This design was run with modified .lib files in place of the original ASAP7 PDK's. Gate delays, capacitances and power were changed (see the excerpt below), so these are not the results of the original ASAP7. The PDK's .lef, .gds and wire RC files are unchanged.

### config.mk
export PLATFORM = asap7
export DESIGN_NAME = tick_period_timer_flat
export DESIGN_NICKNAME = d
export VERILOG_FILES = /design/src/rtl/tick_period_timer_pkg.sv /design/src/rtl/tick_period_timer_if.sv /design/src/rtl/tick_period_timer_sat_counter.sv /design/src/rtl/tick_period_timer.sv /design/src/flat_wrapper.sv
export SDC_FILE = /design/constraint.sdc
export NUM_CORES = 1
export LEC_CHECK = 0
export BC_NLDM_LIB_FILES = /design/modified/asap7sc7p5t_AO_RVT_FF_nldm_211120.lib /design/modified/asap7sc7p5t_INVBUF_RVT_FF_nldm_220122.lib /design/modified/asap7sc7p5t_OA_RVT_FF_nldm_211120.lib /design/modified/asap7sc7p5t_SIMPLE_RVT_FF_nldm_211120.lib /design/modified/asap7sc7p5t_SEQ_RVT_FF_nldm_220123.lib
export BUFFER_PORTS_ARGS = -buffer_cell BUFx2_ASAP7_75t_R
export CELL_PAD_IN_SITES_DETAIL_PLACEMENT = 1
export CELL_PAD_IN_SITES_GLOBAL_PLACEMENT = 1
export CORE_MARGIN = 3
export CORE_UTILIZATION = 38
export CORNER = BC
export CTS_CLUSTER_SIZE = 14
export DETAILED_ROUTE_END_ITERATION = 10
export PLACE_DENSITY_LB_ADDON = 0.1
export SLEW_MARGIN = 25
export SYNTH_ARGS = -nofsm -noshare
export SYNTH_HDL_FRONTEND = slang
export SYNTH_HIERARCHICAL = 1
export SYNTH_MINIMUM_KEEP_SIZE = 0
export SYNTH_SLANG_ARGS = --single-unit
export TNS_END_PERCENT = 50
### constraint.sdc
# times in ps, capacitances in fF
create_clock -name clk -period 370 [get_ports clk]
set_clock_uncertainty 20 [all_clocks]
set_input_delay 18.5 -clock clk [delete_from_list [all_inputs] [get_ports clk]]
set_output_delay 18.5 -clock clk [all_outputs]
set_load 1 [all_outputs]
### src/rtl/tick_period_timer_pkg.sv
// Shared types and constants for the tick period timer.
package tick_period_timer_pkg;

  typedef enum logic [1:0] {
    IDLE = 2'd0,
    RUN  = 2'd1,
    DONE = 2'd2
  } state_t;

  localparam logic MODE_PERIODIC = 1'b0;
  localparam logic MODE_ONESHOT  = 1'b1;

  // Terminal count of the one-second timer fed by the 100 ms base tick.
  localparam int DEF_TERM_1S = 10;

endpackage

### src/rtl/tick_period_timer_if.sv
// Control/status bundle between a timer consumer (master) and the timer (slave).
interface tick_period_timer_if #(
  parameter int CNT_W = 4,
  parameter int PER_W = 8
);
  logic             tick_in;
  logic             start;
  logic             stop;
  logic             clear;
  logic             mode;
  logic [CNT_W-1:0] term_cnt;
  logic             timeout;
  logic             busy;
  logic             done;
  logic [CNT_W-1:0] count;
  logic [PER_W-1:0] per_cnt;
  logic             cfg_err;

  modport master (
    output tick_in, start, stop, clear, mode, term_cnt,
    input  timeout, busy, done, count, per_cnt, cfg_err
  );

  modport slave (
    input  tick_in, start, stop, clear, mode, term_cnt,
    output timeout, busy, done, count, per_cnt, cfg_err
  );
endinterface

### src/rtl/tick_period_timer_sat_counter.sv
// W-bit incrementer that sticks at all-ones; clear and reset both zero it.
module tick_period_timer_sat_counter #(
  parameter int W = 8
) (
  input  logic         clk,
  input  logic         rst,
  input  logic         clr,
  input  logic         inc,
  output logic [W-1:0] value
);
  localparam logic [W-1:0] MAX = '1;
  localparam logic [W-1:0] ONE = W'(1);

  always_ff @(posedge clk) begin
    if (rst || clr)
      value <= '0;
    else if (inc && (value != MAX))
      value <= value + ONE;
  end
endmodule

### src/rtl/tick_period_timer.sv
// Programmable tick-counting timer: periodic or one-shot, with a saturating
// count of completed periods. Event priority: rst > clear > stop > start > tick.
module tick_period_timer
  import tick_period_timer_pkg::*;
#(
  parameter int CNT_W    = 4,
  parameter int DEF_TERM = DEF_TERM_1S,
  parameter int PER_W    = 8
) (
  input logic               clk,
  input logic               rst,
  tick_period_timer_if.slave tmr
);
  localparam logic [CNT_W-1:0] ONE      = CNT_W'(1);
  localparam logic [CNT_W-1:0] DEF_TERM_V = CNT_W'(DEF_TERM);

  state_t           state, stateNxt;
  logic [CNT_W-1:0] termQ, cnt, cntNxt;
  logic             modeQ;
  logic             latchCfg, perClr, perInc;
  logic             timeoutNxt, cfgErrNxt;
  logic             timeoutQ, cfgErrQ;
  logic [PER_W-1:0] perVal;

  always_ff @(posedge clk) begin
    if (rst) state <= IDLE;
    else     state <= stateNxt;
  end

  always_comb begin
    stateNxt   = state;
    cntNxt     = cnt;
    latchCfg   = 1'b0;
    perClr     = 1'b0;
    perInc     = 1'b0;
    timeoutNxt = 1'b0;
    cfgErrNxt  = 1'b0;
    if (tmr.clear) begin
      cntNxt = '0;
      perClr = 1'b1;
    end else if (tmr.stop) begin
      // count is held so software can read where the run was stopped
      stateNxt = IDLE;
    end else if (tmr.start) begin
      if (tmr.term_cnt != '0) begin
        latchCfg = 1'b1;
        perClr   = 1'b1;
        cntNxt   = '0;
        stateNxt = RUN;
      end else begin
        cfgErrNxt = 1'b1;
      end
    end else if ((state == RUN) && tmr.tick_in) begin
      if (cnt == termQ - ONE) begin
        cntNxt     = '0;
        perInc     = 1'b1;
        timeoutNxt = 1'b1;
        stateNxt   = (modeQ == MODE_ONESHOT) ? DONE : RUN;
      end else begin
        cntNxt = cnt + ONE;
      end
    end
  end

  always_ff @(posedge clk) begin
    if (rst) begin
      cnt      <= '0;
      termQ    <= DEF_TERM_V;
      modeQ    <= MODE_PERIODIC;
      timeoutQ <= 1'b0;
      cfgErrQ  <= 1'b0;
    end else begin
      cnt      <= cntNxt;
      timeoutQ <= timeoutNxt;
      cfgErrQ  <= cfgErrNxt;
      if (latchCfg) begin
        termQ <= tmr.term_cnt;
        modeQ <= tmr.mode;
      end
    end
  end

  tick_period_timer_sat_counter #(.W(PER_W)) perCnt (
    .clk   (clk),
    .rst   (rst),
    .clr   (perClr),
    .inc   (perInc),
    .value (perVal)
  );

  assign tmr.timeout = timeoutQ;
  assign tmr.cfg_err = cfgErrQ;
  assign tmr.busy    = (state == RUN);
  assign tmr.done    = (state == DONE);
  assign tmr.count   = cnt;
  assign tmr.per_cnt = perVal;
endmodule

### src/flat_wrapper.sv
// flat-port wrapper written by rule: the top's interface ports become plain ports
module tick_period_timer_flat import tick_period_timer_pkg::*;
#(
  parameter int CNT_W    = 4,
  parameter int DEF_TERM = DEF_TERM_1S,
  parameter int PER_W    = 8
)
  (clk, rst, tmr_tick_in, tmr_start, tmr_stop, tmr_clear, tmr_mode, tmr_term_cnt, tmr_timeout, tmr_busy, tmr_done, tmr_count, tmr_per_cnt, tmr_cfg_err);
  tick_period_timer_if #(.CNT_W(CNT_W), .PER_W(PER_W)) tmr_i ();
  input logic clk;
  input logic rst;
  input wire logic [$bits(tmr_i.tick_in)-1:0] tmr_tick_in;
  input wire logic [$bits(tmr_i.start)-1:0] tmr_start;
  input wire logic [$bits(tmr_i.stop)-1:0] tmr_stop;
  input wire logic [$bits(tmr_i.clear)-1:0] tmr_clear;
  input wire logic [$bits(tmr_i.mode)-1:0] tmr_mode;
  input wire logic [$bits(tmr_i.term_cnt)-1:0] tmr_term_cnt;
  output wire logic [$bits(tmr_i.timeout)-1:0] tmr_timeout;
  output wire logic [$bits(tmr_i.busy)-1:0] tmr_busy;
  output wire logic [$bits(tmr_i.done)-1:0] tmr_done;
  output wire logic [$bits(tmr_i.count)-1:0] tmr_count;
  output wire logic [$bits(tmr_i.per_cnt)-1:0] tmr_per_cnt;
  output wire logic [$bits(tmr_i.cfg_err)-1:0] tmr_cfg_err;
  assign tmr_i.tick_in = tmr_tick_in;
  assign tmr_i.start = tmr_start;
  assign tmr_i.stop = tmr_stop;
  assign tmr_i.clear = tmr_clear;
  assign tmr_i.mode = tmr_mode;
  assign tmr_i.term_cnt = tmr_term_cnt;
  assign tmr_timeout = tmr_i.timeout;
  assign tmr_busy = tmr_i.busy;
  assign tmr_done = tmr_i.done;
  assign tmr_count = tmr_i.count;
  assign tmr_per_cnt = tmr_i.per_cnt;
  assign tmr_cfg_err = tmr_i.cfg_err;
  tick_period_timer #(.CNT_W(CNT_W), .DEF_TERM(DEF_TERM), .PER_W(PER_W)) u_core (.clk(clk), .rst(rst), .tmr(tmr_i));
endmodule
### asap7_excerpts/config.mk
# Excerpt of asap7/config.mk
# The design's config.mk overrides what is set with ?=.
export DONT_USE_CELLS          = *x1p*_ASAP7* *xp*_ASAP7*
export DONT_USE_CELLS          += SDF* ICG*
export PLACE_DENSITY ?= 0.60
export MIN_ROUTING_LAYER       ?= M2
export MIN_CLK_ROUTING_LAYER   ?= M4
export MAX_ROUTING_LAYER       ?= M7
### asap7_excerpts/tech.lef
# Excerpt of asap7/lef/asap7_tech_1x_201209.lef
LAYER M1
  TYPE ROUTING ;
  DIRECTION VERTICAL ;
  PITCH 0.036 ;
  WIDTH 0.018 ;
END M1
LAYER M2
  TYPE ROUTING ;
  DIRECTION HORIZONTAL ;
  WIDTH 0.018 ;
  PITCH 0.045 0.036 ;
END M2
LAYER M3
  TYPE ROUTING ;
  DIRECTION VERTICAL ;
  PITCH 0.036 ;
  WIDTH 0.018 ;
END M3
LAYER M4
  TYPE ROUTING ;
  DIRECTION HORIZONTAL ;
  PITCH 0.048 ;
  WIDTH 0.024 ;
END M4
LAYER M5
  TYPE ROUTING ;
  DIRECTION VERTICAL ;
  PITCH 0.048 ;
  WIDTH 0.024 ;
END M5
LAYER M6
  TYPE ROUTING ;
  DIRECTION HORIZONTAL ;
  PITCH 0.064 ;
  WIDTH 0.032 ;
END M6
LAYER M7
  TYPE ROUTING ;
  DIRECTION VERTICAL ;
  PITCH 0.064 ;
  WIDTH 0.032 ;
  TYPE ROUTING ;
  DIRECTION VERTICAL ;
END M7
# Excerpt of asap7/lef/asap7sc7p5t_28_R_1x_220121a.lef
SITE asap7sc7p5t
  CLASS CORE ;
  SIZE 0.054 BY 0.270 ;
END asap7sc7p5t
### asap7_excerpts/setRC.tcl
# Excerpt of asap7/setRC.tcl
# Resistance in kohm and capacitance in fF, per um of wire. Final timing uses extracted values instead.
set_layer_rc -layer M2 -resistance 4.62311E-02 -capacitance 1.84542E-01
set_layer_rc -layer M3 -resistance 3.63251E-02 -capacitance 1.53955E-01
set_layer_rc -layer M4 -resistance 2.03083E-02 -capacitance 1.89434E-01
set_layer_rc -layer M5 -resistance 1.93005E-02 -capacitance 1.71593E-01
set_layer_rc -layer M6 -resistance 1.18619E-02 -capacitance 1.76146E-01
set_layer_rc -layer M7 -resistance 1.25311E-02 -capacitance 1.47030E-01
set_wire_rc -signal -resistance 3.23151E-02 -capacitance 1.73323E-01
set_wire_rc -clock -resistance 5.13971E-02 -capacitance 1.44549E-01
### asap7_excerpts/modified/cells.lib
/* Modified .lib (not the original ASAP7 values) */
/* Excerpt of the modified library that the flow read. It holds, for a selection of cell families,
   the type with the most total area after synthesis (run 1). Some cells of the worst setup path
   after synthesis (run 1) are included. Delay tables are given for some arcs of that path, cut to
   the rows and columns near its slews and loads. Of an arc's conditions, only those that set its
   delay on the path are kept. Further tables are examples, with their first few index points only.
   All files have the units and conditions of the first. Everything else is left out. */
/* /design/modified/asap7sc7p5t_AO_RVT_FF_nldm_211120.lib (modified) */
library (asap7sc7p5t_AO_RVT_FF_nldm_211120) {
  delay_model : table_lookup;
  capacitive_load_unit (1,ff);
  leakage_power_unit : "1pW";
  time_unit : "1ps";
  voltage_unit : "1V";
  nom_voltage : 0.77;
  lu_table_template (delay_template_7x7_x1) {
    variable_1 : input_net_transition;
    variable_2 : total_output_net_capacitance;
  }
  cell (AO21x1_ASAP7_75t_R) {
    area : 0.08748;
    leakage_power () {
      value : 63.9718;
    }
    pin (Y) {
      direction : output;
      function : "(A1 * A2) + (B)";
      timing () {
        related_pin : "A1";
        timing_sense : positive_unate;
        timing_type : combinational;
        cell_rise (delay_template_7x7_x1) {
          index_1 ("5, 10");
          index_2 ("0.72, 1.44");
          values ( \
            "23.6266, 27.9852", \
            "25.3089, 29.6746" \
          );
        }
      }
    }
    pin (A1) {
      direction : input;
      capacitance : 0.514607;
    }
    pin (A2) {
      direction : input;
      capacitance : 0.526364;
    }
    pin (B) {
      direction : input;
      capacitance : 0.526604;
    }
  }
}
/* /design/modified/asap7sc7p5t_INVBUF_RVT_FF_nldm_220122.lib (modified) */
library (asap7sc7p5t_INVBUF_RVT_FF_nldm_211120) {
  lu_table_template (delay_template_7x7_x1) {
    variable_1 : input_net_transition;
    variable_2 : total_output_net_capacitance;
  }
  power_lut_template (power_template_7x7_x1) {
    variable_1 : input_transition_time;
    variable_2 : total_output_net_capacitance;
  }
  cell (BUFx2_ASAP7_75t_R) {
    area : 0.0729;
    leakage_power () {
      value : 37.4008;
    }
    pin (Y) {
      direction : output;
      function : "A";
      timing () {
        related_pin : "A";
        timing_sense : positive_unate;
        timing_type : combinational;
        cell_rise (delay_template_7x7_x1) {
          index_1 ("5, 10");
          index_2 ("1.44, 2.88, 5.76");
          values ( \
            "13.8596, 16.3575, 20.7867", \
            "15.525, 18.0165, 22.4483" \
          );
        }
      }
    }
    pin (A) {
      direction : input;
      capacitance : 0.536649;
    }
  }
  cell (INVx1_ASAP7_75t_R) {
    area : 0.04374;
    leakage_power () {
      value : 19.2436;
    }
    pin (Y) {
      direction : output;
      function : "!A";
      timing () {
        related_pin : "A";
        timing_sense : negative_unate;
        timing_type : combinational;
        cell_fall (delay_template_7x7_x1) {
          index_1 ("20, 40");
          index_2 ("1.44, 2.88, 5.76");
          values ( \
            "12.1922, 17.2307, 25.499", \
            "15.62, 22.4332, 32.6999" \
          );
        }
      }
      internal_power () {
        related_pin : "A";
        rise_power (power_template_7x7_x1) {
          index_1 ("5, 10, 20");
          index_2 ("0.72, 1.44");
          values ( \
            "0.138941, 0.143097", \
            "0.133777, 0.136278", \
            "0.135581, 0.136558" \
          );
        }
      }
    }
    pin (A) {
      direction : input;
      capacitance : 0.608507;
    }
  }
}
/* /design/modified/asap7sc7p5t_OA_RVT_FF_nldm_211120.lib (modified) */
library (asap7sc7p5t_OA_RVT_FF_nldm_211120) {
  lu_table_template (delay_template_7x7_x1) {
    variable_1 : input_net_transition;
    variable_2 : total_output_net_capacitance;
  }
  power_lut_template (power_template_7x7_x1) {
    variable_1 : input_transition_time;
    variable_2 : total_output_net_capacitance;
  }
  cell (OA211x2_ASAP7_75t_R) {
    area : 0.11664;
    leakage_power () {
      value : 59.3298;
    }
    pin (Y) {
      direction : output;
      function : "(A1 * B * C) + (A2 * B * C)";
      timing () {
        related_pin : "B";
        timing_sense : positive_unate;
        timing_type : combinational;
        when : "(A1 * !A2 * C)";
        cell_rise (delay_template_7x7_x1) {
          index_1 ("5, 10");
          index_2 ("2.88, 5.76");
          values ( \
            "27.888, 33.7156", \
            "29.1305, 34.9607" \
          );
        }
      }
      internal_power () {
        related_pin : "C";
        when : "(!A1 * A2 * B)";
        rise_power (power_template_7x7_x1) {
          index_1 ("5, 10, 20");
          index_2 ("1.44, 2.88");
          values ( \
            "0.16931, 0.173736", \
            "0.16774, 0.172016", \
            "0.165791, 0.169403" \
          );
        }
      }
    }
    pin (A1) {
      direction : input;
      capacitance : 0.476226;
    }
    pin (A2) {
      direction : input;
      capacitance : 0.501969;
    }
    pin (B) {
      direction : input;
      capacitance : 0.384575;
    }
    pin (C) {
      direction : input;
      capacitance : 0.39359;
    }
  }
}
/* /design/modified/asap7sc7p5t_SIMPLE_RVT_FF_nldm_211120.lib (modified) */
library (asap7sc7p5t_SIMPLE_RVT_FF_nldm_250407) {
  lu_table_template (delay_template_7x7) {
    variable_1 : input_net_transition;
    variable_2 : total_output_net_capacitance;
  }
  cell (AND3x1_ASAP7_75t_R) {
    area : 0.08748;
    cell_leakage_power : 52.2307;
    leakage_power () {
      value : 52.2307;
    }
    pin (Y) {
      direction : output;
      function : "(A * B * C)";
      timing () {
        related_pin : "A";
        timing_sense : positive_unate;
        timing_type : combinational;
        cell_rise (delay_template_7x7) {
          index_1 ("20, 40, 80");
          index_2 ("0.72, 1.44");
          values ( \
            "26.9914, 30.5343", \
            "31.6333, 35.2118", \
            "38.2082, 41.8235" \
          );
        }
      }
    }
    pin (A) {
      direction : input;
      capacitance : 0.797053;
    }
    pin (B) {
      direction : input;
      capacitance : 0.747185;
    }
    pin (C) {
      direction : input;
      capacitance : 0.787409;
    }
  }
  cell (NAND2x1_ASAP7_75t_R) {
    area : 0.08748;
    cell_leakage_power : 27.0184;
    leakage_power () {
      value : 27.0184;
    }
    pin (Y) {
      direction : output;
      function : "(!A) + (!B)";
      timing () {
        related_pin : "A";
        timing_sense : negative_unate;
        timing_type : combinational;
        cell_rise (delay_template_7x7) {
          index_1 ("5, 10");
          index_2 ("0.72, 1.44");
          values ( \
            "15.5874, 19.612", \
            "18.8819, 22.9305" \
          );
        }
      }
    }
    pin (A) {
      direction : input;
      capacitance : 0.981872;
    }
    pin (B) {
      direction : input;
      capacitance : 0.9833;
    }
  }
  cell (NOR2x1_ASAP7_75t_R) {
    area : 0.08748;
    cell_leakage_power : 31.1936;
    leakage_power () {
      value : 31.1936;
    }
    pin (Y) {
      direction : output;
      function : "(!A * !B)";
      timing () {
        related_pin : "A";
        timing_sense : negative_unate;
        timing_type : combinational;
        cell_rise (delay_template_7x7) {
          index_1 ("5, 10");
          index_2 ("0.72, 1.44");
          values ( \
            "8.85511, 11.3205", \
            "10.4457, 12.9898" \
          );
        }
      }
    }
    pin (A) {
      direction : input;
      capacitance : 0.969602;
    }
    pin (B) {
      direction : input;
      capacitance : 0.982729;
    }
  }
  cell (OR3x1_ASAP7_75t_R) {
    area : 0.08748;
    cell_leakage_power : 40.0437;
    leakage_power () {
      value : 40.0437;
    }
    pin (Y) {
      direction : output;
      function : "(A) + (B) + (C)";
      timing () {
        related_pin : "C";
        timing_sense : positive_unate;
        timing_type : combinational;
        cell_fall (delay_template_7x7) {
          index_1 ("20, 40");
          index_2 ("0.72, 1.44");
          values ( \
            "34.1729, 38.0809", \
            "38.076, 42.1131" \
          );
        }
      }
    }
    pin (A) {
      direction : input;
      capacitance : 0.692917;
    }
    pin (B) {
      direction : input;
      capacitance : 0.649978;
    }
    pin (C) {
      direction : input;
      capacitance : 0.685044;
    }
  }
  cell (XNOR2x2_ASAP7_75t_R) {
    area : 0.16038;
    cell_leakage_power : 97.25;
    leakage_power () {
      value : 97.25;
    }
    pin (Y) {
      direction : output;
      function : "(A * B) + (!A * !B)";
      timing () {
        related_pin : "B";
        timing_sense : non_unate;
        timing_type : combinational;
        cell_rise (delay_template_7x7) {
          index_1 ("5, 10, 20, 40");
          index_2 ("1.44, 2.88");
          values ( \
            "23.1197, 25.711", \
            "24.7927, 27.3761", \
            "27.7958, 30.3776", \
            "31.9018, 34.4861" \
          );
        }
      }
    }
    pin (A) {
      direction : input;
      capacitance : 0.984838;
    }
    pin (B) {
      direction : input;
      capacitance : 0.923049;
    }
  }
}
/* /design/modified/asap7sc7p5t_SEQ_RVT_FF_nldm_220123.lib (modified) */
library (asap7sc7p5t_SEQ_RVT_FF_nldm_220123) {
  lu_table_template (delay_template_7x7) {
    variable_1 : input_net_transition;
    variable_2 : total_output_net_capacitance;
  }
  power_lut_template (passive_power_template_7x1) {
    variable_1 : input_transition_time;
  }
  cell (DFFHQNx1_ASAP7_75t_R) {
    area : 0.2916;
    leakage_power () {
      value : 111.517;
    }
    pin (QN) {
      direction : output;
      function : "IQN";
      timing () {
        related_pin : "CLK";
        timing_sense : non_unate;
        timing_type : rising_edge;
        cell_rise (delay_template_7x7) {
          index_1 ("5, 10");
          index_2 ("2.88, 5.76");
          values ( \
            "72.3059, 87.8042", \
            "74.9227, 90.4558" \
          );
        }
      }
    }
    pin (CLK) {
      direction : input;
      capacitance : 0.480249;
      internal_power () {
        when : "(!D * !QN)";
        fall_power (passive_power_template_7x1) {
          index_1 ("5, 10");
          values ( \
            "0.627747, 0.62268" \
          );
        }
      }
    }
    pin (D) {
      direction : input;
      capacitance : 0.571642;
    }
    ff (IQN,IQNN) {
      clocked_on : "CLK";
      next_state : "!D";
    }
  }
}
Results with the modified .lib:
* Use of the excerpt's cells after synthesis (run 1)
** Instances and area
- DFFHQNx1 :: count 21, area 6.124 sq um
- OA211x2 :: count 13, area 1.516 sq um
- INVx1 :: count 25, area 1.094 sq um
- OR3x1 :: count 10, area 0.875 sq um
- XNOR2x2 :: count 5, area 0.802 sq um
- AND3x1 :: count 9, area 0.787 sq um
- NOR2x1 :: count 9, area 0.787 sq um
- AO21x1 :: count 6, area 0.525 sq um
- NAND2x1 :: count 6, area 0.525 sq um
- BUFx2 :: count 4, area 0.292 sq um
- types not in the excerpt (19) :: count 38, area 4.564 sq um
- total :: count 146, area 17.890 sq um

* Worst setup path after synthesis (run 1), arc by arc
OpenSTA, ideal clock, no wires.
** Start of the path
- Kind :: flip-flop to flip-flop
- Launch clock arrival :: 0.0 ps
** Arc by arc
- DFFHQNx1 :: pins CLK -> QN, edges rise -> rise, slew at the input 0.0 ps, fanout 5, load capacitance 4.28 fF, arc delay 77.2 ps
- AND3x1 :: pins A -> Y, edges rise -> rise, slew at the input 57.4 ps, fanout 1, load capacitance 0.92 fF, arc delay 35.5 ps
- XNOR2x2 :: pins B -> Y, edges rise -> rise, slew at the input 15.3 ps, fanout 2, load capacitance 1.37 fF, arc delay 26.3 ps
- OA211x2 :: pins B -> Y, edges rise -> rise, slew at the input 10.0 ps, fanout 5, load capacitance 3.68 fF, arc delay 30.8 ps
- AND3x1 :: pins B -> Y, edges rise -> rise, slew at the input 20.5 ps, fanout 3, load capacitance 1.64 fF, arc delay 31.1 ps
- INVx1 :: pins A -> Y, edges rise -> fall, slew at the input 20.2 ps, fanout 3, load capacitance 1.98 fF, arc delay 14.1 ps
- OR4x2 :: pins C -> Y, edges fall -> fall, slew at the input 17.3 ps, fanout 5, load capacitance 4.22 fF, arc delay 59.7 ps
- OR3x1 :: pins C -> Y, edges fall -> fall, slew at the input 30.2 ps, fanout 2, load capacitance 1.33 fF, arc delay 39.5 ps
- OA211x2 :: pins A2 -> Y, edges fall -> fall, slew at the input 18.9 ps, fanout 1, load capacitance 0.57 fF, arc delay 30.0 ps
** End of the path
- Arrival time :: 344.2 ps
- Required time :: 331.0 ps
- Path slack :: -13.3 ps

Results with the modified .lib:
==> results of run 1 <==
-- through the flow --
step	instance area, um2	utilization [%]
final	23.08	52.35
after detailed placement	21.64	49.07
after CTS	22.98	52.12
after global placement	21.64	49.07
after global routing	23.08	52.35
after floorplan	17.90	-
-- state kept, by name, summed over array words and instances (netlist names) --
register and flops:
u_core/modeQ 1, u_core/perCnt/value 8, u_core/state 2, u_core/termQ 4
u_core/tmr.cfg_err 1, u_core/tmr.count 4, u_core/tmr.timeout 1
-- cells by family after synthesis --
logic type,count (synthesis)
xor gates and xnor gates,8
AOI/OAI and AO/OA,33
buffers and inverters,31
DFF,21
and+or+nand+nor,53
-- area by class of cell --
| class | instances | area (um2) |
|---|---|---|
| timing repair buffer | 52 | 3.980 |
| clock buffer | 4 | 0.2916 |
| tap | 48 | 1.400 |
| multi-input combinational | 94 | 10.16 |
| sequential | 21 | 6.138 |
| fill | 337 | 21.01 |
| inverter | 25 | 1.108 |
-- power groups by stage --
stage                     clock network, uW  registers [uW]  logic (uW)
final                                  37.7            75.9        22.2
after CTS                              38.2            75.9        22.1
after detailed placement                  0            78.8        19.6
after global placement                    0            78.8        19.3
after global routing                   40.8            76.0        23.4
after floorplan                           0            78.9        14.6
-- cell usage in the layout (no fill, tap or decap), drive strengths merged, types with 2 or more instances in the layout --
cell type / n
OR4: 5
AO21: 8
NOR2: 9
NAND2: 7
OR2: 3
OR5: 3
INV: 25
AND3: 10
OA211: 13
AOI211: 2
OR3: 10
XNOR2: 5
OAI21: 7
DFFHQN: 21
XOR2: 3
AND2: 3
BUF: 56
AND4: 2
-- routing by layer --
metal | global-route usage, % | share of wire [%] | vias up
M7 | 0 | 0 | -
M6 | 0 | 0 | 0
M5 | 1.736 | 6.7 | 0
M4 | 1.851 | 9.4 | 17
M3 | 5.943 | 43 | 60
M2 | 6.957 | 40 | 764
M1 | - | - | 599
-- worst max-delay path: cells and delay by family, from the launching register on --
kind,cells,cell delay [ps]
buf+inv,1,11
compound gates,2,49
flops,1,90
simple gates,4,143
xor+xnor,1,39
-- timing repair --
item,4_1_cts,5_1_grt
setup buffers,1,1
setup endpoints to repair,3,4
endpoints found under the hold margin,9,0
pin swaps,0,4
resized for setup,1,1
hold buffers,13,0
-- final timing paths --
path,from,endpoint,slack [ps],depth (start not counted)
setup reg to reg,u_core/termQ[1],u_core/perCnt/value[7],2,8
hold reg to reg,u_core/perCnt/value[4],u_core/perCnt/value[4],53,1
hold / removal,tmr_stop,u_core/tmr.cfg_err,0.1,4
setup / recovery,u_core/termQ[1],u_core/perCnt/value[7],2,8
==> results_dict.tcl, run 1 <==
set metrics [dict create \
    drc 0 \
    dieArea_um2 165.4 \
    antenna_cells 0 \
    placed_cells 225 \
    crit_top_cell "AND3x1" \
    power.switching_uw 39.44 \
    viasPerCell 5.902 \
    drtPass1Iterations 2 \
    layout-drive-gt1-share_pct 47.96 \
    ys_ff_latch 21 \
    clockRootBuffer "BUFx2" \
    critPathRequiredTime_ps 373 \
    p_leak_uw 0.009143 \
    num_vias 1440 \
    layout.cells.non_filler 244 \
    dr_wl_m3_um 194 \
    die_x_um 12.86 \
    holdWs_ps 0.1438 \
    grt.overflow.total 0 \
    p_int_uw 96.34 \
    hold_viol_final 0 \
    endpoint_kind "register" \
    area_growth_syn_to_layout_pct 29.01 \
    clk_latency_ps 38 \
    grt_first_pass_wirelength_um 709 \
    seqPwrFrac_pct 55.9 \
    dpl_worst_slack_ps -5.609 \
    first_global_vias 1446 \
    max_stage_delay_ps 90 \
    rows 24 \
    vdd_drop_max_mv 1.071 \
    worstMarginPinSlew_ps 72.33 \
    wl_um 446 \
    yosys.area.top_type_share_pct 34.23 \
    numCtsBuffers 3 \
    ctsHtreeMaxLevel 1 \
    port_buffers 26 \
    die_h_um 12.86 \
    layout.nets 208 \
    synth.distinct_cells 29 \
    async_flop_share_pct 0 \
    rsz0062_at_grt "true" \
    grt_max_degree 12 \
    yosys.area.top_type "DFFHQNx1" \
    fin_crit_sh_pct 99.53 \
    synthAdderAreaFrac_pct 0 \
    ys_seq_area_share_pct 34.23 \
    start_util_pct 40.58 \
    fmaxAchievable_ghz 2.715 \
    synth_comb_area_leader "simple AND/OR/NAND/NOR gates" \
    synth_most_common_cell "INVx1" \
    worstSetupPathType "reg -> reg" \
    startpoint_type "register" \
    synthTopCellsByArea "DFFHQNx1 (34%), OA211x2 (8.5%), INVx1 (6.1%)" \
    ys_warn_count 34 \
    track_usage_pct 3.356 \
    cts_buffer_depth 2 \
    p_clk_share_pct 27.8 \
    min_path_type "in -> reg" \
    cts_tree "built" \
    synth_compound_area_share_pct 21.60 \
    slowest_stage "DFFHQNx2" \
    syn_nets 157 \
    drt_first_iter_violations 19 \
    wire_per_inst_um 1.828 \
    p_comb_share_pct 16.3 \
    synth_cells 146 \
    finalSetupViolCount 0 \
    synth_xor_area_share_pct 7.172 \
    cp_max_fo 5 \
    drt-m2-wl_um 179 \
    clock-sinks 21 \
    dpl.hpwl_um 364.6 \
    synth_area_per_cell_um2 0.1225 \
    clk_pin_slew_ps 29 \
    status "finished clean" \
    relSlewSlack_pct 77.40 \
    finalWorstSetupSlack_ps 1.734 \
    core_area_um2 44.09 \
    fin_crit_ps 368.3 \
    ys_top_cells_by_count "INVx1 (25), DFFHQNx1 (21), OA211x2 (13)" \
    setup_tns_ps 0 \
    powerDensity_nw_per_um2 5883 \
    cap_violations 0 \
    p_sw_share_pct 29.04 \
    postRouteAntennaNets 0 \
    synth_top_flop_cell "DFFHQNx1" \
    m4_length_um 42 \
    io_pins 27 \
    finalPower_uw 135.8 \
    gp_congestion 0.5007 \
    cp_cell_sequence "XOR2x2 > AND3x1 > OA211x2 > AND3x1 > INVx2 > OR4x2 > OR3x1 > AOI211x1" \
    drv_slew 0 \
    crit_arrival_ps 371 \
    synthSimpleGateAreaFrac_pct 27.95 \
    netlist_area_um2 17.89 \
]
Power figures use the tool's default switching activity.
==> inputs of run 2 (changes only) <==
- CORE_UTILIZATION: 38 -> 39
- SYNTH_HIERARCHICAL: 1 -> not set
- SYNTH_MINIMUM_KEEP_SIZE: 0 -> not set
Results with the modified .lib:
==> results_dict.tcl, run 2 <==
set metrics [dict create \
    clk_pin_slew_ps 31 \
    largest_reg_flops 8 \
    synth.distinct_cells 35 \
    synth_area_per_cell_um2 0.1217 \
    hold_depth 3 \
    nFillCells 355 \
    clockRootBuffer "BUFx2" \
    port_buffers 26 \
    start_util_pct 42.16 \
    wl_um 483 \
    antenna_cells 0 \
    drt-m2-wl_um 167 \
    layout.nets 214 \
    netlist_area_um2 18.74 \
    finalSetupViolCount 0 \
    track_usage_pct 3.510 \
    fmaxAchievable_ghz 2.777 \
    worstSetupPathType "reg -> reg" \
    ys_seq_area_share_pct 32.68 \
    max_stage_delay_ps 73 \
    worstMarginPinSlew_ps 97.13 \
    clk_latency_ps 38 \
    synth_top_flop_cell "DFFHQNx1" \
    postRouteAntennaNets 0 \
    ys_warn_count 1 \
    rsz0062_at_grt "false" \
    critPathRequiredTime_ps 377 \
    hp-start "tmr_clear" \
    num_vias 1565 \
    cts_buffer_depth 2 \
    viasPerCell 6.260 \
    drtPass1Iterations 4 \
    layout-drive-gt1-share_pct 45.54 \
    ys_top_cells_by_count "INVx1 (22), DFFHQNx1 (21), NOR2x1 (11)" \
    p_leak_uw 0.009544 \
    grt_max_degree 13 \
    core_area_um2 44.44 \
    clock-sinks 21 \
    syn_nets 165 \
    final_common_cell "BUFx2" \
    crit_arrival_ps 367 \
    relSlewSlack_pct 69.65 \
    crit_family "simple AND/OR/NAND/NOR gates" \
    wire_per_inst_um 1.932 \
    r2r_cells 6 \
    fin_crit_ps 360.1 \
    grt_first_pass_wirelength_um 758 \
    reg2reg_from "u_core.perCnt.value[0]" \
    violations "negative hold slack" \
    cp_max_fo 7 \
    finalInstanceArea_um2 23.93 \
    gp_congestion 0.5279 \
    ctsHtreeMaxLevel 1 \
    layout.cells.non_filler 250 \
    status "finished, violations left" \
    drc 0 \
    cap_violations 0 \
    min_path_type "in -> reg" \
    ys_ff_latch 21 \
    vdd_drop_max_mv 1.515 \
    numCtsBuffers 3 \
    dr_wl_m3_um 244 \
    synthTopCellsByArea "DFFHQNx1 (33%), INVx1 (5.1%), NOR2x1 (5.1%)" \
    synth_most_common_cell "INVx1" \
    placed_cell_area_um2 22.44 \
    powerDensity_nw_per_um2 6179 \
    io_pins 27 \
    endpoint_kind "register" \
    die_h_um 12.93 \
    drt_first_iter_violations 38 \
    startpoint_type "register" \
    dieArea_um2 167.2 \
    yosys.area.top_type "DFFHQNx1" \
    cts_tree "built" \
    timing.rr.end "u_core.perCnt.value[5]" \
    grt.overflow.total 0 \
    finalPower_uw 147.8 \
    layout_common_cells "BUFx2 (43), INVx1 (22), DFFHQNx1 (21)" \
    placed_cells 232 \
    area_growth_syn_to_layout_pct 27.71 \
    drv_slew 0 \
    yosys.area.top_type_share_pct 32.68 \
    dpl.hpwl_um 389.1 \
    die_x_um 12.93 \
    hold_end "u_core.tmr.cfg_err" \
    async_flop_share_pct 0 \
    m4_length_um 50 \
    holdWs_ps -0.1217 \
    slowest_stage "DFFHQNx1" \
    rows 24 \
    largest_register "u_core.perCnt.value" \
    synth_cells 154 \
    crit_buf_inv 0 \
    first_global_vias 1539 \
    fin_crit_sh_pct 97.31 \
    setup_tns_ps 0 \
    ff2ff_setup_slack_ps 10 \
    hold_viol_final 1 \
    cp_cell_sequence "OR3x2 > OR5x1 > NAND3x1 > AO21x2 > OR3x1 > AND3x2" \
]
-- run 2: cell types whose count changed after synthesis, sizes merged, moves of 3 or more --
| cell | previous run | this run |
|---|---|---|
| OA211 | 13 | 5 |
| AND4 | 2 | 8 |
| OR2 | 3 | 9 |
| OR3 | 10 | 6 |
| AND5 | 0 | 3 |
| OA21 | 1 | 4 |
| XNOR2 | 5 | 2 |
-- run 2: how the worst max path moves through the flow --
| stage | end | cells past startpoint | slack, ps | from |
|---|---|---|---|---|
| 2_1_floorplan | u_core.perCnt.value[5] | 7 | 4 | u_core.perCnt.value[0] |
| 3_3_place_gp | u_core.perCnt.value[5] | 6 | 6 | u_core.perCnt.value[0] |
| 6_report | u_core.perCnt.value[5] | 6 | 10 | u_core.perCnt.value[0] |
| 3_5_place_dp | u_core.perCnt.value[5] | 6 | -2 | u_core.perCnt.value[0] |
| 4_1_cts | u_core.perCnt.value[5] | 6 | 10 | u_core.perCnt.value[0] |
| 5_1_grt | u_core.perCnt.value[5] | 6 | 0.08 | u_core.perCnt.value[0] |
-- run 2: worst register-to-register path, delay by kind of cell (launching register included) --
kind               cells  stage delay, ps
and+or+nand+nor        5             203
DFF                    1              73
AOI/OAI and AO/OA      1              53
-- run 2: what timing repair did --
| action | 4_1_cts | 5_1_grt |
|---|---|---|
| gates resized for setup | 1 | 0 |
| hold buffers | 14 | 0 |
| endpoints found under the hold margin | 9 | 0 |
| endpoints found under the setup margin | 1 | 0 |
| setup buffers | 0 | 0 |
-- run 2: cell type report --
class | instances | area (um2) | share of cell area [%]
multi-input cells | 103 | 11.08 | 46.31
flip-flops and latches | 21 | 6.124 | 25.59
repair buffers | 50 | 3.791 | 15.84
well taps | 48 | 1.400 | 5.850
inverters | 24 | 1.079 | 4.509
clock buffers | 4 | 0.4520 | 1.889
-- run 2: kinds of logic (layout without fill, tap and decap cells) --
family / Yosys count / count (layout) / synth area share [%]
AND/OR/NAND/NOR: 68 / 68 / 35.64
XOR/XNOR: 4 / 4 / 3.424
buffers and inverters: 30 / 78 / 8.249
flip-flops: 21 / 21 / 32.68
AO/OA/AOI/OAI: 31 / 31 / 20.00
-- run 2: power by group --
group / internal, uW / switching, uW
Clock: 22.3 / 27.6
Combinational: 10.0 / 11.8
Sequential: 74.6 / 1.43
-- run 2: stage by stage --
| stage | setup WS (ps) | utilization (%) |
|---|---|---|
| global placement | 5.830 | 50.49 |
| finish | 9.949 | 53.84 |
| CTS | 10.09 | 53.84 |
| floorplan | 4.094 | - |
| detailed placement | -2.199 | 50.49 |
| global route | 0.08069 | 53.84 |
-- run 2: per-layer routing --
metal / vias up / GRT usage (%) / share of wire, %
M7: - / 0 / 0
M4: 20 / 1.937 / 10
M5: 0 / 1.094 / 4.3
M6: 0 / 0 / 0
M2: 835 / 6.338 / 35
M1: 638 / - / -
M3: 72 / 7.592 / 51
==> inputs of run 3 (changes only) <==
==> constraint.sdc (replaced) <==
# times in ps, capacitances in fF
create_clock -name clk -period 370 [get_ports clk]
set_clock_uncertainty 20 [all_clocks]
set_input_delay 37 -clock clk [delete_from_list [all_inputs] [get_ports clk]]
set_output_delay 37 -clock clk [all_outputs]
set_load 1 [all_outputs]
Results with the modified .lib:
==> results_dict.tcl, run 3 (synthesis gave the netlist of run 2 again) <==
set metrics [dict create \
    layout-drive-gt1-share_pct 43.59 \
    start_util_pct 42.16 \
    clk_pin_slew_ps 29 \
    antenna_cells 0 \
    die_h_um 12.93 \
    final_common_cell "BUFx2" \
    cp_max_fo 5 \
    fmaxAchievable_ghz 2.821 \
    nFillCells 346 \
    min_path_type "in -> reg" \
    critPathRequiredTime_ps 375 \
    cap_violations 0 \
    holdWs_ps 6.170 \
    p_leak_uw 0.009445 \
    worstSetupPathType "reg -> reg" \
    first_global_vias 1528 \
    drc 0 \
    core_area_um2 44.44 \
    largest_register "u_core.perCnt.value" \
    finalInstanceArea_um2 23.30 \
    wl_um 478 \
    relSlewSlack_pct 79.58 \
    grt_max_degree 12 \
    track_usage_pct 3.461 \
    numCtsBuffers 3 \
    finalSetupViolCount 0 \
    rows 24 \
    num_vias 1513 \
    cts_buffer_depth 2 \
    io_pins 27 \
    powerDensity_nw_per_um2 5739 \
    drv_slew 0 \
    register_area_um2 6.124 \
    layout.nets 207 \
    endpoint_kind "register" \
    rsz0062_at_grt "false" \
    clockRootBuffer "BUFx2" \
    hold_viol_final 0 \
    vdd_drop_max_mv 1.249 \
    grt_first_pass_wirelength_um 738 \
    placed_cell_area_um2 22.53 \
    worstMarginPinSlew_ps 65.35 \
    crit_arrival_ps 359 \
    wire_per_inst_um 1.967 \
    drtPass1Iterations 3 \
    multiInputGateArea_um2 11.08 \
    fin_crit_sh_pct 95.82 \
    fin_crit_ps 354.5 \
    area_growth_syn_to_layout_pct 24.36 \
    setup_tns_ps 0 \
    clock-sinks 21 \
    drt_first_iter_violations 54 \
    utilization_pct 52.43 \
    postRouteAntennaNets 0 \
    largest_reg_flops 8 \
    port_buffers 26 \
    grt.overflow.total 0 \
    clk_latency_ps 38 \
    die_x_um 12.93 \
    dpl.hpwl_um 397 \
    gp_congestion 0.5276 \
    layout_common_cells "BUFx2 (34), INVx1 (22), DFFHQNx1 (21)" \
    ctsHtreeMaxLevel 1 \
    cts_tree "built" \
    viasPerCell 6.226 \
    status "finished clean" \
    dieArea_um2 167.2 \
    startpoint_type "register" \
]
[run 3: cell types whose count changed in the layout (fill, tap and decap cells not counted), sizes merged]
cell	change
BUF	-7
[run 3: through the flow]
step,power [uW],setup WS [ps],cells
6_report,133.7,15.47,243
5_1_grt,137.2,5.705,243
4_1_cts,133.9,7.566,241
3_5_place_dp,98.08,-3.080,233
3_3_place_gp,97.85,5.395,233
2_1_floorplan,92.48,4.094,154
[run 3: final cells by class]
cell class	count	share of cell area, %
tap	48	6.008
sequential	21	26.28
clock buffer	4	1.252
inverter	24	4.631
multi-input combinational	103	47.56
timing repair buffer	43	14.27
[run 3: repair_timing]
item	in CTS	in global routing
setup buffers	0	2
pin swaps	0	0
gates resized for setup	1	0
hold endpoints to repair	4	0
hold buffers	4	0
setup endpoints to repair	1	1
[run 3: path summary, 6_finish.rpt]
check                              start  slack (ps)                     end  cells past startpoint
setup / recovery  u_core.perCnt.value[0]          15  u_core.perCnt.value[5]                      6
hold / removal                       rst           6         u_core.termQ[1]                      2
setup reg to reg  u_core.perCnt.value[0]          15  u_core.perCnt.value[5]                      6
hold reg to reg   u_core.perCnt.value[7]          63  u_core.perCnt.value[7]                      2
[run 3: worst max-delay path, cell delays in order, from the launching register on]
cell and delay, ps:
DFFHQNx1 73, OR3x2 46, OR5x1 56, NAND3x1 45, AO21x2 48, OR3x1 25, AND3x2 28
[run 3: power breakdown]
| group | internal [uW] | switching, uW |
|---|---|---|
| Clock | 11.0 | 26.7 |
| Sequential | 74.6 | 1.42 |
| Combinational | 8.75 | 11.2 |
| Total | 94.3 | 39.4 |
[run 3: per-layer routing]
metal / vias up / routed length [um] / track usage, % / share of wire, %
M1: 624 / - / - / -
M2: 799 / 163 / 5.823 / 34
M3: 70 / 250 / 7.810 / 52
M4: 20 / 46 / 2.009 / 9.6
M5: 0 / 18 / 1.046 / 3.8
M6: 0 / 0 / 0 / 0
M7: - / 0 / 0 / 0
